<file path="config.mk">
export PLATFORM = ihp-sg13g2
export DESIGN_NAME = imm_extend_pipe_flat
export DESIGN_NICKNAME = d
export VERILOG_FILES = /design/src/rtl/imm_extend_pipe_if.sv /design/src/rtl/imm_extend_pipe.sv /design/src/flat_wrapper.sv
export SDC_FILE = /design/constraint.sdc
export NUM_CORES = 1
export LEC_CHECK = 0
export BUFFER_PORTS_ARGS = -buffer_cell sg13g2_buf_2
export CAP_MARGIN = 20
export CORE_MARGIN = 20
export CORE_UTILIZATION = 55
export DETAILED_ROUTE_END_ITERATION = 7
export PLACE_DENSITY_LB_ADDON = 0.15
export SLEW_MARGIN = 20
export SYNTH_ARGS = -nofsm -noshare
export SYNTH_HDL_FRONTEND = slang
export SYNTH_SLANG_ARGS = --single-unit
</file>
<file path="constraint.sdc">
create_clock -name clk -period 2.8 [get_ports clk]
set_clock_uncertainty 0.15 [all_clocks]
set_input_delay 0.28 -clock clk [delete_from_list [all_inputs] [get_ports clk]]
set_output_delay 0.28 -clock clk [all_outputs]
set_load 0.03 [all_outputs]
</file>
<file path="src/rtl/imm_extend_pipe_if.sv">
// Handshake bundle for imm_extend_pipe: producer side (immediate + mode in)
// and consumer side (extended immediate + overflow out), plus the transfer count.
interface imm_extend_pipe_if #(
    parameter int IN_W  = 4,
    parameter int OUT_W = 16
);
    logic             in_valid_i;
    logic             in_ready_o;
    logic [IN_W-1:0]  const_i;
    logic [1:0]       mode_i;
    logic             out_valid_o;
    logic             out_ready_i;
    logic [OUT_W-1:0] const_o;
    logic             ovf_o;
    logic [15:0]      xfer_cnt_o;

    // Driver side: decode feeding immediates and the ALU side draining them.
    modport master (
        output in_valid_i, const_i, mode_i, out_ready_i,
        input  in_ready_o, out_valid_o, const_o, ovf_o, xfer_cnt_o
    );

    // Extender side.
    modport slave (
        input  in_valid_i, const_i, mode_i, out_ready_i,
        output in_ready_o, out_valid_o, const_o, ovf_o, xfer_cnt_o
    );
endinterface

</file>
<file path="src/rtl/imm_extend_pipe.sv">
// Multi-mode immediate extender with a registered valid/ready output and a
// 2-entry skid buffer (OREG + SREG). Modes: 00 sign, 01 zero, 10 sign<<SHIFT
// with overflow flag, 11 upper placement.
// Optional: define IMM_EXTEND_STATS_EN to get a wrapping 16-bit count of
// completed output transfers on xfer_cnt_o; otherwise it is tied to zero.
module imm_extend_pipe #(
    parameter int IN_W  = 4,
    parameter int OUT_W = 16,
    parameter int SHIFT = 1
) (
    input logic              clk,
    input logic              rst_n,
    imm_extend_pipe_if.slave bus
);

    localparam int WIDE_W = OUT_W + SHIFT;

    typedef enum logic [1:0] {
        MODE_SEXT  = 2'b00,
        MODE_ZEXT  = 2'b01,
        MODE_SHIFT = 2'b10,
        MODE_UPPER = 2'b11
    } mode_e;

    // Illegal widths/shift amounts stop elaboration.
    if ((IN_W < 1) || (IN_W > OUT_W) || (SHIFT < 0) || (SHIFT >= OUT_W)) begin : g_param_check
        $error("imm_extend_pipe: need 1 <= IN_W <= OUT_W and 0 <= SHIFT < OUT_W");
    end

    // ------------------------------------------------------------------
    // Extension datapath
    // ------------------------------------------------------------------
    logic signed [IN_W-1:0]   const_s;
    logic signed [WIDE_W-1:0] sext_wide;
    logic        [WIDE_W-1:0] shifted_wide;
    logic        [OUT_W-1:0]  shift_res;
    logic        [OUT_W-1:0]  ext_data;
    logic                     ext_ovf;
    mode_e                    mode;

    assign const_s      = bus.const_i;
    assign mode         = mode_e'(bus.mode_i);
    // Sign-extend to OUT_W+SHIFT bits so the bits shifted past the top are kept.
    assign sext_wide    = WIDE_W'(const_s);
    assign shifted_wide = sext_wide << SHIFT;
    assign shift_res    = shifted_wide[OUT_W-1:0];

    // Select the extended value; overflow means the truncated result no longer
    // sign-extends back to the full shifted value.
    // NOTE: every always_comb output gets a default first so no path leaves it unassigned (no latch).
    always_comb begin
        ext_data = '0;
        ext_ovf  = 1'b0;
        unique case (mode)
            MODE_SEXT:  ext_data = sext_wide[OUT_W-1:0];
            MODE_ZEXT:  ext_data = OUT_W'(bus.const_i);
            MODE_SHIFT: begin
                ext_data = shift_res;
                ext_ovf  = (shifted_wide != WIDE_W'(signed'(shift_res)));
            end
            MODE_UPPER: ext_data = OUT_W'(bus.const_i) << (OUT_W - IN_W);
            default:    ext_data = '0;
        endcase
    end

    // ------------------------------------------------------------------
    // Skid buffer
    // ------------------------------------------------------------------
    logic             oreg_valid_q, oreg_valid_d;
    logic [OUT_W-1:0] oreg_data_q,  oreg_data_d;
    logic             oreg_ovf_q,   oreg_ovf_d;
    logic             sreg_valid_q, sreg_valid_d;
    logic [OUT_W-1:0] sreg_data_q,  sreg_data_d;
    logic             sreg_ovf_q,   sreg_ovf_d;
    logic             accept;
    logic             send;

    // in_ready depends only on SREG state, never on out_ready.
    assign accept = bus.in_valid_i & ~sreg_valid_q;
    assign send   = oreg_valid_q & bus.out_ready_i;

    // Next-state: refill OREG from SREG first, else from the input; overflow into SREG.
    always_comb begin
        oreg_valid_d = oreg_valid_q;
        oreg_data_d  = oreg_data_q;
        oreg_ovf_d   = oreg_ovf_q;
        sreg_valid_d = sreg_valid_q;
        sreg_data_d  = sreg_data_q;
        sreg_ovf_d   = sreg_ovf_q;
        if (send) begin
            if (sreg_valid_q) begin
                oreg_data_d  = sreg_data_q;
                oreg_ovf_d   = sreg_ovf_q;
                sreg_valid_d = 1'b0;
            end else if (accept) begin
                oreg_data_d  = ext_data;
                oreg_ovf_d   = ext_ovf;
            end else begin
                oreg_valid_d = 1'b0;
            end
        end else if (accept) begin
            if (!oreg_valid_q) begin
                oreg_valid_d = 1'b1;
                oreg_data_d  = ext_data;
                oreg_ovf_d   = ext_ovf;
            end else begin
                sreg_valid_d = 1'b1;
                sreg_data_d  = ext_data;
                sreg_ovf_d   = ext_ovf;
            end
        end
    end

    // State registers, cleared asynchronously.
    // NOTE: sequential state uses non-blocking assignments so all registers update together at the edge.
    // NOTE: data registers are reset too, because const_o/ovf_o must read zero out of reset.
    always_ff @(posedge clk or negedge rst_n) begin
        if (!rst_n) begin
            oreg_valid_q <= 1'b0;
            oreg_data_q  <= '0;
            oreg_ovf_q   <= 1'b0;
            sreg_valid_q <= 1'b0;
            sreg_data_q  <= '0;
            sreg_ovf_q   <= 1'b0;
        end else begin
            oreg_valid_q <= oreg_valid_d;
            oreg_data_q  <= oreg_data_d;
            oreg_ovf_q   <= oreg_ovf_d;
            sreg_valid_q <= sreg_valid_d;
            sreg_data_q  <= sreg_data_d;
            sreg_ovf_q   <= sreg_ovf_d;
        end
    end

    assign bus.in_ready_o  = ~sreg_valid_q;
    assign bus.out_valid_o = oreg_valid_q;
    assign bus.const_o     = oreg_data_q;
    assign bus.ovf_o       = oreg_ovf_q;

`ifdef IMM_EXTEND_STATS_EN
    logic [15:0] xfer_cnt_q;

    // Count completed output transfers; wraps naturally at 16 bits.
    always_ff @(posedge clk or negedge rst_n) begin
        if (!rst_n) begin
            xfer_cnt_q <= 16'h0000;
        end else if (send) begin
            xfer_cnt_q <= xfer_cnt_q + 16'd1;
        end
    end

    assign bus.xfer_cnt_o = xfer_cnt_q;
`else
    assign bus.xfer_cnt_o = 16'h0000;
`endif

endmodule

</file>
<file path="src/flat_wrapper.sv">
// flat-port wrapper written by rule: the top's interface ports become plain ports
module imm_extend_pipe_flat 
#(
    parameter int IN_W  = 4,
    parameter int OUT_W = 16,
    parameter int SHIFT = 1
)
  (clk, rst_n, bus_in_valid_i, bus_const_i, bus_mode_i, bus_out_ready_i, bus_in_ready_o, bus_out_valid_o, bus_const_o, bus_ovf_o, bus_xfer_cnt_o);
  imm_extend_pipe_if #(.IN_W(IN_W), .OUT_W(OUT_W)) bus_i ();
  input logic clk;
  input logic rst_n;
  input wire logic [$bits(bus_i.in_valid_i)-1:0] bus_in_valid_i;
  input wire logic [$bits(bus_i.const_i)-1:0] bus_const_i;
  input wire logic [$bits(bus_i.mode_i)-1:0] bus_mode_i;
  input wire logic [$bits(bus_i.out_ready_i)-1:0] bus_out_ready_i;
  output wire logic [$bits(bus_i.in_ready_o)-1:0] bus_in_ready_o;
  output wire logic [$bits(bus_i.out_valid_o)-1:0] bus_out_valid_o;
  output wire logic [$bits(bus_i.const_o)-1:0] bus_const_o;
  output wire logic [$bits(bus_i.ovf_o)-1:0] bus_ovf_o;
  output wire logic [$bits(bus_i.xfer_cnt_o)-1:0] bus_xfer_cnt_o;
  assign bus_i.in_valid_i = bus_in_valid_i;
  assign bus_i.const_i = bus_const_i;
  assign bus_i.mode_i = bus_mode_i;
  assign bus_i.out_ready_i = bus_out_ready_i;
  assign bus_in_ready_o = bus_i.in_ready_o;
  assign bus_out_valid_o = bus_i.out_valid_o;
  assign bus_const_o = bus_i.const_o;
  assign bus_ovf_o = bus_i.ovf_o;
  assign bus_xfer_cnt_o = bus_i.xfer_cnt_o;
  imm_extend_pipe #(.IN_W(IN_W), .OUT_W(OUT_W), .SHIFT(SHIFT)) u_core (.clk(clk), .rst_n(rst_n), .bus(bus_i));
endmodule
</file>
======== After elaboration in Yosys (flattened, before gate mapping) ========
Cells that the tools add are included.
W data, S select, Z words.
cells by class
  eq/ne operators ......................... 6
  mux-type cells .......................... 18
  bitwise gates (word level) .............. 4
  reductions and logical operators ........ 8
operators with widths
  operator              count
  $mux W16              5
  $pmux W16 S4          1
  $mux W1               12
  $reduce_and A3 Y1     3
  $ne A2 B2 Y1 const B  3
  $reduce_bool A2 Y1    3
  $eq A2 B2 Y1 const B  2
  $and A1 B1 Y1         2
  $eq A2 B1 Y1 const B  1
  $logic_not A2 Y1      1
  $not A1 Y1            2
  $reduce_and A2 Y1     1
storage, ports and cells
  register bits ........................... 35
  output and inout bits ................... 35
  word-level logic and storage cells ...... 41

======== Logic depth before layout (Yosys ltp) ========
Gate-level depths: netlist (run 1).
  depth after elaboration ................. 5
  depth in mapped cells ................... 5
  gate-level depth less buffers ........... 3

======== Worst setup path after synthesis (run 1) ========
OpenSTA, ideal clock, no wires.
  kind .................................... register -> register
  start ................................... register u_core.oreg_valid_q, in the netlist u_core.bus.out_valid_o
  end ..................................... register u_core.sreg_data_q[12]
  setup time .............................. 0.122 ns
  data arrival time ....................... 0.825 ns
  slack ................................... 1.703 ns
  cell stages (with the launch flop) ...... 5
  path buffers ............................ 1
  clock period less this slack ............ 1.097 ns
  cells stage by stage .................... dfrbpq_1 > buf_2 > nand2b_2 > nor2_2 > mux2_1
on the way
  cells in the longest elaborated chain, start to end .. 3
ends and longest elaborated chain
  item                                    line                    RTL
  start, declared                         imm_extend_pipe.sv:69   logic oreg_valid_q, oreg_valid_d;
  start signal, assigned                  imm_extend_pipe.sv:126  oreg_valid_q <= oreg_valid_d;
  $and A1 B1 Y1                           imm_extend_pipe.sv:80   assign send = oreg_valid_q & bus.out_ready_i;
  $not A1 Y1 (no source line)             -
  $reduce_and A3 Y1 (no source line) (*)  -
  end signal, assigned                    imm_extend_pipe.sv:130  sreg_data_q <= sreg_data_d;
  end, declared                           imm_extend_pipe.sv:73   logic [OUT_W-1:0] sreg_data_q, sreg_data_d;
Every way passes the cells marked *; elsewhere a longest branch is shown, timed or not.
A chain may end at the register's enable or synchronous reset.

======== Worst setup path after layout (run 1) ========
  start ................................... register u_core.sreg_valid_q
  end ..................................... register u_core.sreg_data_q[13]
on the way
  cells in the longest elaborated chain, start to end .. 3
ends and longest elaborated chain
  item                                line                    RTL
  start, declared                     imm_extend_pipe.sv:72   logic sreg_valid_q, sreg_valid_d;
  start signal, assigned              imm_extend_pipe.sv:129  sreg_valid_q <= sreg_valid_d;
  $not A1 Y1                          imm_extend_pipe.sv:79   assign accept = bus.in_valid_i & ~sreg_valid_q;
  $and A1 B1 Y1                       imm_extend_pipe.sv:79
  $reduce_and A3 Y1 (no source line)  -
No other way between the ends.

==> impl_metrics.yaml, run 1 <==
drt:
  vias: 994
  finalWirelength_um: 4139
  ant_nets: 0
  drc_errors: 0
  dr.pass1.iters: 4
  drt_iter0_markers: 55
  via_per_inst: 5.584
  wl_per_cell_um: 23.25
synthesis:
  synth_area_mm2: 0.002215
  synth.distinct_cells: 23
  synth_area_per_cell_um2: 14.87
  synth-compound-area-share: 0.1179
  synth_mux_area_frac: 0.04914
  ys_ff_latch: 20
  seq_area_frac_synth: 0.4423
  ys_warn_count: 1
  synth_simple_gate_area_share: 0.2449
  yosys.cell_count.top_type: "buf_1"
  synth_comb_area_leader: "simple AND/OR/NAND/NOR gates"
  synth_area_leader_cell: "dfrbpq_1"
  synthTopCellsByArea: "dfrbpq_1 (44%), buf_1 (8.2%), mux2_1 (4.9%), nand3_1 (4.5%), a221oi_1 (3.9%)"
  yosys.area.top_type_share: 0.4423
  yosys_most_used_dff: "dfrbpq_1"
  synth_cells: 149
  synth.top_cells.by_count: "buf_1 (25), dfrbpq_1 (20), inv_1 (12), nand3_1 (11)"
  synth_xor_area_frac: 0
sta:
  setup_tns_ps: 0
  final-max-slew-violation-count: 0
  worst_pin_slew_ps: 209.3
  holdWs_ps: 140.8
  grt_setup_unrepaired: "no"
  period_share: 0.4407
  max-slew-margin-rel: 0.9165
  period_needed_ps: 1234
  setup_slack_ps: 1566
  hold_viol: 0
  drv_fanout: 0
  clock.fmax_ghz: 0.8104
  finalSetupViolCount: 0
cts:
  htreeDepth: 2
  cts_tree: "done"
  cts_max_path_buffers: 2
  cts_resized: 0
  post-cts-setup-buffer-count: 0
  cts.sinks: 20
  ctsHoldBuffers: 0
  clk_latency_ps: 190
  cts_made_buffers: 5
  clk_pin_slew_worst_paths_ps: 60
  cts_root_buffer: "buf_2"
grt:
  antenna_found_initial: 0
  grt_pass1_wl_um: 6494
  track_usage: 0.05585
  grt-ovfl-total: 0
  grt_pass1_vias: 1031
  grt_max_degree: 9
place:
  dp_slack_ps: 1528
  dp_hpwl_um: 3449
  gp_congestion: 0.5874
  port_buffers: 27
  place_inst: 173
critical_path:
  reg2reg_slack_ps: 1570
  path_class: "reg -> reg"
  worst-endpoint-arrival_ps: 1170
  crit_path_end_kind: "flop"
  crit_path_max_fanout: 8
  reg2reg_from: "u_core.sreg_valid_q"
  startpoint: "u_core.sreg_valid_q"
  start_kind: "flop"
  required_ps: 2730
power:
  finalPower_uw: 1160
  leakage_uw: 0.09411
  peakVddDrop_v: 0.002827
  p_per_area_mw_per_mm2: 471.6
finish:
  drive_gt1_frac: 0.2022
  layout.area.seq_um2: 979.8
  nets: 190
  fin_cells: 178
  synthToLayoutAreaGrowth_pct: 10.97
  fill_cells: 220
  multi_input_area_um2: 912.6
  n_antenna_cell: 0
floorplanning:
  initial_utilization: 0.5825
  fp.coreArea_mm2: 0.003803
  die_y_um: 103.5
  dieWidth_um: 103.5
  ioPinCount: 45
  tapCellCount: 0
  dieArea_mm2: 0.01071
  num_rows: 16
flow_run:
  drv_cap: 0
run_status:
  status: "complete, no violations"
worst_hold_path:
  min_path_type: "in -> reg"
  min_from: "bus_const_i[3]"
state kept, by name (all words and copies together), names as in the netlist:
name,count
u_core.bus.const_o,9
u_core.sreg_data_q,9
u_core.sreg_valid_q,1
u_core.bus.out_valid_o,1
where the power goes:
part / internal (uW) / switching [uW]
combinational: 170 / 279
sequential: 566 / 52.6
clock: 35.4 / 55.9
per-stage QoR:
stage | area (um2) | util
6_report | 2459 | 0.6465
5_1_grt | 2459 | 0.6465
4_1_cts | 2459 | 0.6465
3_5_place_dp | 2413 | 0.6345
3_3_place_gp | 2413 | 0.6345
2_1_floorplan | 2332 | -
cell type report:
type	count	area share
sequential	20	0.3985
multi-input combinational	85	0.3712
timing repair buffer	39	0.1351
tie	17	0.05018
inverter	12	0.02657
clock buffer	5	0.01845
per-layer routing:
metal	track usage	routed length, um
Metal3	0.09932	2200
Metal5	0	0
Metal2	0.1273	1870
Metal4	0	68
path summary, 6_finish.rpt:
kind | endpoint | depth (start not counted)
max in group asynchronous | u_core.sreg_data_q[1] | 2
max | u_core.sreg_data_q[13] | 4
min in group asynchronous | u_core.bus.const_o[0] | 1
max reg2reg | u_core.sreg_data_q[13] | 4
min reg2reg | u_core.sreg_data_q[1] | 2
min | u_core.sreg_data_q[15] | 3
worst max-delay path: stages (launching register included):
cell and delay (ps):
dfrbpq_1 250, nand2b_2 210, nor2_2 160, buf_1 170
mux2_1 180
logic make-up after synthesis:
group	after synthesis
simple gates	55
buf+inv	43
compound gates	24
flops	20
mux	6
other cells	1
cells in the final DEF (no fill, tap or decap):
cell type,count
nand4_1,8
dfrbpq_1,20
buf_2,32
nand2_1,4
nand3b_1,3
a221oi_1,6
nor2_1,7
inv_1,12
a21o_1,3
or3_1,6
nor2_2,1
and2_1,4
nand2b_2,2
nor2b_1,3
nand2b_1,5
mux2_1,6
buf_1,12
tielo,17
a21oi_1,7
o21ai_1,8
nand3_1,11
nor2b_2,1
No activity file was read; power rests on OpenSTA's default activity.
==> inputs of run 2 (changes only) <==
--- a/config.mk
+++ b/config.mk
@@ -5,10 +5,11 @@
 export SDC_FILE = /design/constraint.sdc
 export NUM_CORES = 1
 export LEC_CHECK = 0
+export ABC_AREA = 1
 export BUFFER_PORTS_ARGS = -buffer_cell sg13g2_buf_2
 export CAP_MARGIN = 20
 export CORE_MARGIN = 20
-export CORE_UTILIZATION = 55
+export CORE_UTILIZATION = 50
 export DETAILED_ROUTE_END_ITERATION = 7
 export PLACE_DENSITY_LB_ADDON = 0.15
 export SLEW_MARGIN = 20
==> constraint.sdc (replaced) <==
create_clock -name clk -period 1.3 [get_ports clk]
set_clock_uncertainty 0.15 [all_clocks]
set_input_delay 0.13 -clock clk [delete_from_list [all_inputs] [get_ports clk]]
set_output_delay 0.13 -clock clk [all_outputs]
set_load 0.03 [all_outputs]
==> impl_metrics.yaml, run 2 <==
worst_hold_path:
  min_to: "u_core.sreg_data_q[15]"
  whs_path_depth: 5
  min_from: "bus_const_i[3]"
  min_path_type: "in -> reg"
power:
  leakage_uw: 0.1041
  peakVddDrop_v: 0.007988
  finalPower_uw: 2296
  p_per_area_mw_per_mm2: 995.4
floorplanning:
  tapCellCount: 0
  die_y_um: 103.2
  fp.coreArea_mm2: 0.003803
  num_rows: 16
  dieArea_mm2: 0.01066
  ioPinCount: 45
  dieWidth_um: 103.2
  initial_utilization: 0.5258
sta:
  hold_viol: 0
  max-slew-margin-rel: 0.9064
  clock.fmax_ghz: 0.8098
  finalSetupViolCount: 0
  setup_tns_ps: 0
  grt_setup_unrepaired: "no"
  period_share: 0.9499
  drv_fanout: 0
  period_needed_ps: 1235
  setup_slack_ps: 65.08
  holdWs_ps: 42.00
  worst_pin_slew_ps: 234.8
  final-max-slew-violation-count: 0
finish:
  final_cell_mix: "nand2_1 (38), buf_2 (32), nand3_1 (20), dfrbpq_1 (20), tielo (17)"
  synthToLayoutAreaGrowth_pct: 15.34
  fill_cells: 219
  fin_cells: 179
  drive_gt1_frac: 0.2402
  nets: 191
  n_antenna_cell: 0
  mostFrequentLayoutCell: "nand2_1"
critical_path:
  worst-endpoint-arrival_ps: 1150
  reg2reg_slack_ps: 210
  required_ps: 1220
  r2r_cells: 6
  path_class: "in -> reg"
  worst_r2r_endpoint: "u_core.bus.const_o[1]"
  crit_buf_inv: 5
  startpoint: "bus_in_valid_i"
  slowest_delay_ps: 350
  crit_path_max_fanout: 8
  cp_slowest_cell: "dlygate4sd3_1"
  reg2reg_from: "u_core.sreg_valid_q"
  start_kind: "input pin"
  crit_path_end_kind: "flop"
  cp_cell_sequence: "dlygate4sd3_1 > buf_2 > inv_1 > nor2_1 > nand2_2 > inv_4 > buf_1 > nand2_1 > nand3_1"
  crit_family: "buffers and inverters"
synthesis:
  synth.top_cells.by_count: "nand2_1 (38), buf_1 (24), dfrbpq_1 (20), nand3_1 (20), inv_1 (12)"
  synth.distinct_cells: 18
  synth_area_mm2: 0.001999
  ys_ff_latch: 20
  synth_area_leader_cell: "dfrbpq_1"
  synth-compound-area-share: 0.06352
  synth_xor_area_frac: 0
  ys_warn_count: 1
  synth_comb_area_leader: "simple AND/OR/NAND/NOR gates"
  yosys_most_used_dff: "dfrbpq_1"
  synth_area_per_cell_um2: 13.60
  seq_area_frac_synth: 0.4900
  yosys.area.top_type_share: 0.4900
  synthTopCellsByArea: "dfrbpq_1 (49%), nand2_1 (14%), nand3_1 (9.1%), buf_1 (8.7%), o21ai_1 (3.6%)"
  synth_cells: 147
  synth_simple_gate_area_share: 0.2868
  yosys.cell_count.top_type: "nand2_1"
  synth_mux_area_frac: 0
drt:
  via_per_inst: 4.972
  wl_per_cell_um: 21.28
  ant_nets: 0
  drt_iter0_markers: 33
  finalWirelength_um: 3810
  vias: 890
  dr.pass1.iters: 4
  drc_errors: 0
place:
  dp_hpwl_um: 3134
  port_buffers: 27
  place_inst: 172
  gp_congestion: 0.5599
  dp_slack_ps: 228.7
grt:
  antenna_found_initial: 0
  grt_pass1_vias: 979
  grt-ovfl-total: 0
  track_usage: 0.05295
  grt_pass1_wl_um: 6084
  grt_max_degree: 9
cts:
  post-cts-setup-buffer-count: 0
  cts.sinks: 20
  cts_made_buffers: 5
  cts_root_buffer: "buf_2"
  cts_max_path_buffers: 2
  cts_tree: "done"
  htreeDepth: 2
  clk_pin_slew_worst_paths_ps: 60
  clk_latency_ps: 190
run_status:
  status: "complete, no violations"
flow_run:
  drv_cap: 0
## run 2: changes by cell type after synthesis, moves of 3 or more
cell / delta
inv_4: +3
nand2_1: +34
buf_2: -4
a21oi_1: -4
a221oi_1: -6
mux2_1: -6
and2_1: -4
nand3_1: +9
nand2_2: +3
nand2b_1: -5
or3_1: -6
nand3b_1: -3
nand4_1: -8
## run 2: worst max-delay path by stage
stage	endpoint	cells past startpoint	slack, ps
floorplan	u_core.sreg_valid_q	4	300
global placement	u_core.bus.const_o[14]	6	280
detailed placement	u_core.bus.const_o[1]	6	230
CTS	u_core.bus.const_o[1]	9	80
global route	u_core.bus.const_o[1]	9	20
finish	u_core.bus.const_o[1]	9	70
## run 2: cell type report
cell class              instances  area [um2]  share of cell area
flip-flops and latches         20       979.8              0.4249
multi-input cells              84       700.4              0.3037
repair buffers                 37       352.0              0.1526
tie cells                      17       123.4             0.05350
inverters                      16       105.2             0.04563
clock buffers                   5       45.36             0.01967
## run 2: power breakdown
part           total [uW]  switching [uW]  internal, uW
combinational         792             517           275
sequential           1300            93.1          1210
clock                 201             124          76.6
## run 2: logic make-up (layout without fill, tap and decap cells)
kind of cell,count (synthesis),count (layout)
AOI/OAI and AO/OA,13,13
other,1,17
buffers and inverters,42,58
and+or+nand+nor,71,71
DFF,20,20
## run 2: worst register-to-register path: stages, from the launching register on
cell	delay, ps
dfrbpq_1	240
nor2_1	100
nand2_2	140
inv_4	50
buf_1	150
nand2_1	100
nand3_1	50
## run 2: timing repair
| action | CTS | global route |
|---|---|---|
| hold buffers | 1 | 1 |
| gates resized for setup | 0 | 0 |
| hold endpoints to repair | 1 | 4 |
## run 2: routing by layer
metal,vias to the layer above,track usage,wire length [um]
Metal5,-,0,0
Metal4,0,0,6
Metal3,2,0.09026,1818
Metal2,388,0.1260,1985
Metal1,500,-,-
## run 2: through the flow
step                cell area [um2]    util
floorplan                      2116       -
global placement               2228  0.5859
detailed placement             2228  0.5859
CTS                            2290  0.6021
global route                   2306  0.6064
finish                         2306  0.6064
==> inputs of run 3 (changes only) <==
--- a/config.mk
+++ b/config.mk
@@ -5,11 +5,10 @@
 export SDC_FILE = /design/constraint.sdc
 export NUM_CORES = 1
 export LEC_CHECK = 0
-export ABC_AREA = 1
 export BUFFER_PORTS_ARGS = -buffer_cell sg13g2_buf_2
 export CAP_MARGIN = 20
 export CORE_MARGIN = 20
-export CORE_UTILIZATION = 50
+export CORE_UTILIZATION = 51
 export DETAILED_ROUTE_END_ITERATION = 7
 export PLACE_DENSITY_LB_ADDON = 0.15
 export SLEW_MARGIN = 20
==> impl_metrics.yaml, run 3 (synthesis gave the netlist of run 1 again) <==
run_status:
  status: "complete, no violations"
power:
  peakVddDrop_v: 0.004965
  comb_power_share: 0.393
  p_sw_frac: 0.3395
  p_per_area_mw_per_mm2: 1017
  leakage_uw: 0.1050
  power_frac_clock: 0.078
  power.switching_uw: 857.8
  internal_power_uw: 1669
  finalPower_uw: 2527
  pwr-share-seq: 0.529
cts:
  htreeDepth: 2
  cts_made_buffers: 5
  post-cts-setup-buffer-count: 0
  cts_tree: "done"
  cts_max_path_buffers: 2
  cts_root_buffer: "buf_2"
  clk_latency_ps: 190
  clk_pin_slew_worst_paths_ps: 60
  cts.sinks: 20
finish:
  drive_gt1_frac: 0.2056
  mostFrequentLayoutCell: "buf_2"
  final_cell_mix: "buf_2 (33), dfrbpq_1 (20), tielo (17)"
  fill_cells: 201
  synthToLayoutAreaGrowth_pct: 12.12
  nets: 192
  n_antenna_cell: 0
drt:
  vias: 1040
  via_per_inst: 5.778
  finalWirelength_um: 4429
  wl_per_cell_um: 24.61
  dr.pass1.iters: 4
  ant_nets: 0
  drt_iter0_markers: 90
  drc_errors: 0
critical_path:
  slowest_delay_ps: 340
  start_kind: "input pin"
  cp_cell_sequence: "dlygate4sd3_1 > buf_2 > nand2b_1 > a221oi_1 > or3_1"
  crit_path_max_fanout: 6
  worst-endpoint-arrival_ps: 1090
  required_ps: 1230
  crit_path_end_kind: "flop"
  path_class: "in -> reg"
  cp_slowest_cell: "dlygate4sd3_1"
grt:
  grt_use_metal3: 0.1015
  grt_pass1_vias: 1064
  antenna_found_initial: 0
  grt_max_degree: 9
  grt_use_metal2: 0.1388
  grt_pass1_wl_um: 6868
  grt-ovfl-total: 0
  use_metal4: 0
  busiest_layer: "Metal2"
  track_usage: 0.05896
floorplanning:
  dieWidth_um: 105.9
  die_y_um: 105.9
  dieArea_mm2: 0.01122
  ioPinCount: 45
  tapCellCount: 0
  fp.coreArea_mm2: 0.003948
  num_rows: 16
  initial_utilization: 0.5611
sta:
  period_needed_ps: 1159
  max-slew-margin-rel: 0.9224
  period_share: 0.8915
  hold_viol: 0
  worst_pin_slew_ps: 194.6
  setup_tns_ps: 0
  finalSetupViolCount: 0
  grt_setup_unrepaired: "no"
  clock.fmax_ghz: 0.8629
  drv_fanout: 0
  holdWs_ps: 19.96
  final-max-slew-violation-count: 0
place:
  dp_hpwl_um: 3733
  gp_congestion: 0.5247
  port_buffers: 27
flow_run:
  drv_cap: 0
worst_hold_path:
  min_path_type: "in -> async"
==> run 3: changes by cell type in the layout (fill, tap and decap cells not counted), moves of 4 or more <==
cell | previous run | this run
nand2_1 | 38 | 4
nand3_1 | 20 | 11
nand4_1 | 0 | 8
a221oi_1 | 0 | 6
mux2_1 | 0 | 6
or3_1 | 0 | 6
buf_1 | 7 | 12
nand2b_1 | 0 | 5
a21oi_1 | 3 | 7
and2_1 | 0 | 4
==> run 3: routing by layer <==
metal / part of all wire / routed length (um)
Metal2: 0.48 / 2132
Metal3: 0.51 / 2280
Metal4: 0.0036 / 16
Metal5: 0 / 0
==> run 3: path summary, 6_finish.rpt <==
path	depth (start not counted)	slack, ps	startpoint	endpoint
min in group clk	3	30	bus_in_valid_i	u_core.sreg_valid_q
setup reg to reg	5	150	u_core.bus.out_valid_o	u_core.bus.const_o[1]
hold / removal	1	20	rst_n	u_core.sreg_data_q[11]
setup / recovery	5	140	bus_const_i[3]	u_core.bus.const_o[12]
hold reg to reg	2	150	u_core.sreg_data_q[1]	u_core.sreg_data_q[1]
max in group asynchronous	2	710	rst_n	u_core.sreg_data_q[14]
==> run 3: critical path, delay by kind of cell <==
family	cells	cell delay (ps)
buf+inv	2	430
simple gates	2	300
compound gates	1	220
==> run 3: cell type report <==
| type | instances | area (um2) | area share |
|---|---|---|---|
| Tie cell | 17 | 123.4 | 0.04967 |
| Inverter | 12 | 65.32 | 0.02630 |
| Clock buffer | 5 | 45.36 | 0.01826 |
| Timing Repair Buffer | 41 | 357.4 | 0.1439 |
| Multi-Input combinational cell | 85 | 912.6 | 0.3674 |
| Sequential cell | 20 | 979.8 | 0.3944 |
==> run 3: stage by stage <==
stage | instances | utilization | cell area [um2] | setup slack [ps]
global placement | 174 | 0.6135 | 2422 | 226.8
detailed placement | 174 | 0.6135 | 2422 | 180.3
global route | 180 | 0.6291 | 2484 | 73.64
floorplan | 165 | - | 2332 | 203.4
CTS | 180 | 0.6291 | 2484 | 153.0
finish | 180 | 0.6291 | 2484 | 141.1
==> run 3: repair_timing <==
item	4_1_cts	5_1_grt
hold buffers	1	0
endpoints found under the hold margin	1	0
gates resized for setup	0	0
==> run 3: power by group through the flow <==
| stage | combinational [uW] | clock, uW | sequential (uW) |
|---|---|---|---|
| 6_report | 993 | 197 | 1340 |
| 5_1_grt | 1090 | 227 | 1350 |
| 4_1_cts | 997 | 202 | 1330 |
| 3_5_place_dp | 992 | 0 | 1350 |
| 3_3_place_gp | 973 | 0 | 1340 |
| 2_1_floorplan | 618 | 0 | 1440 |
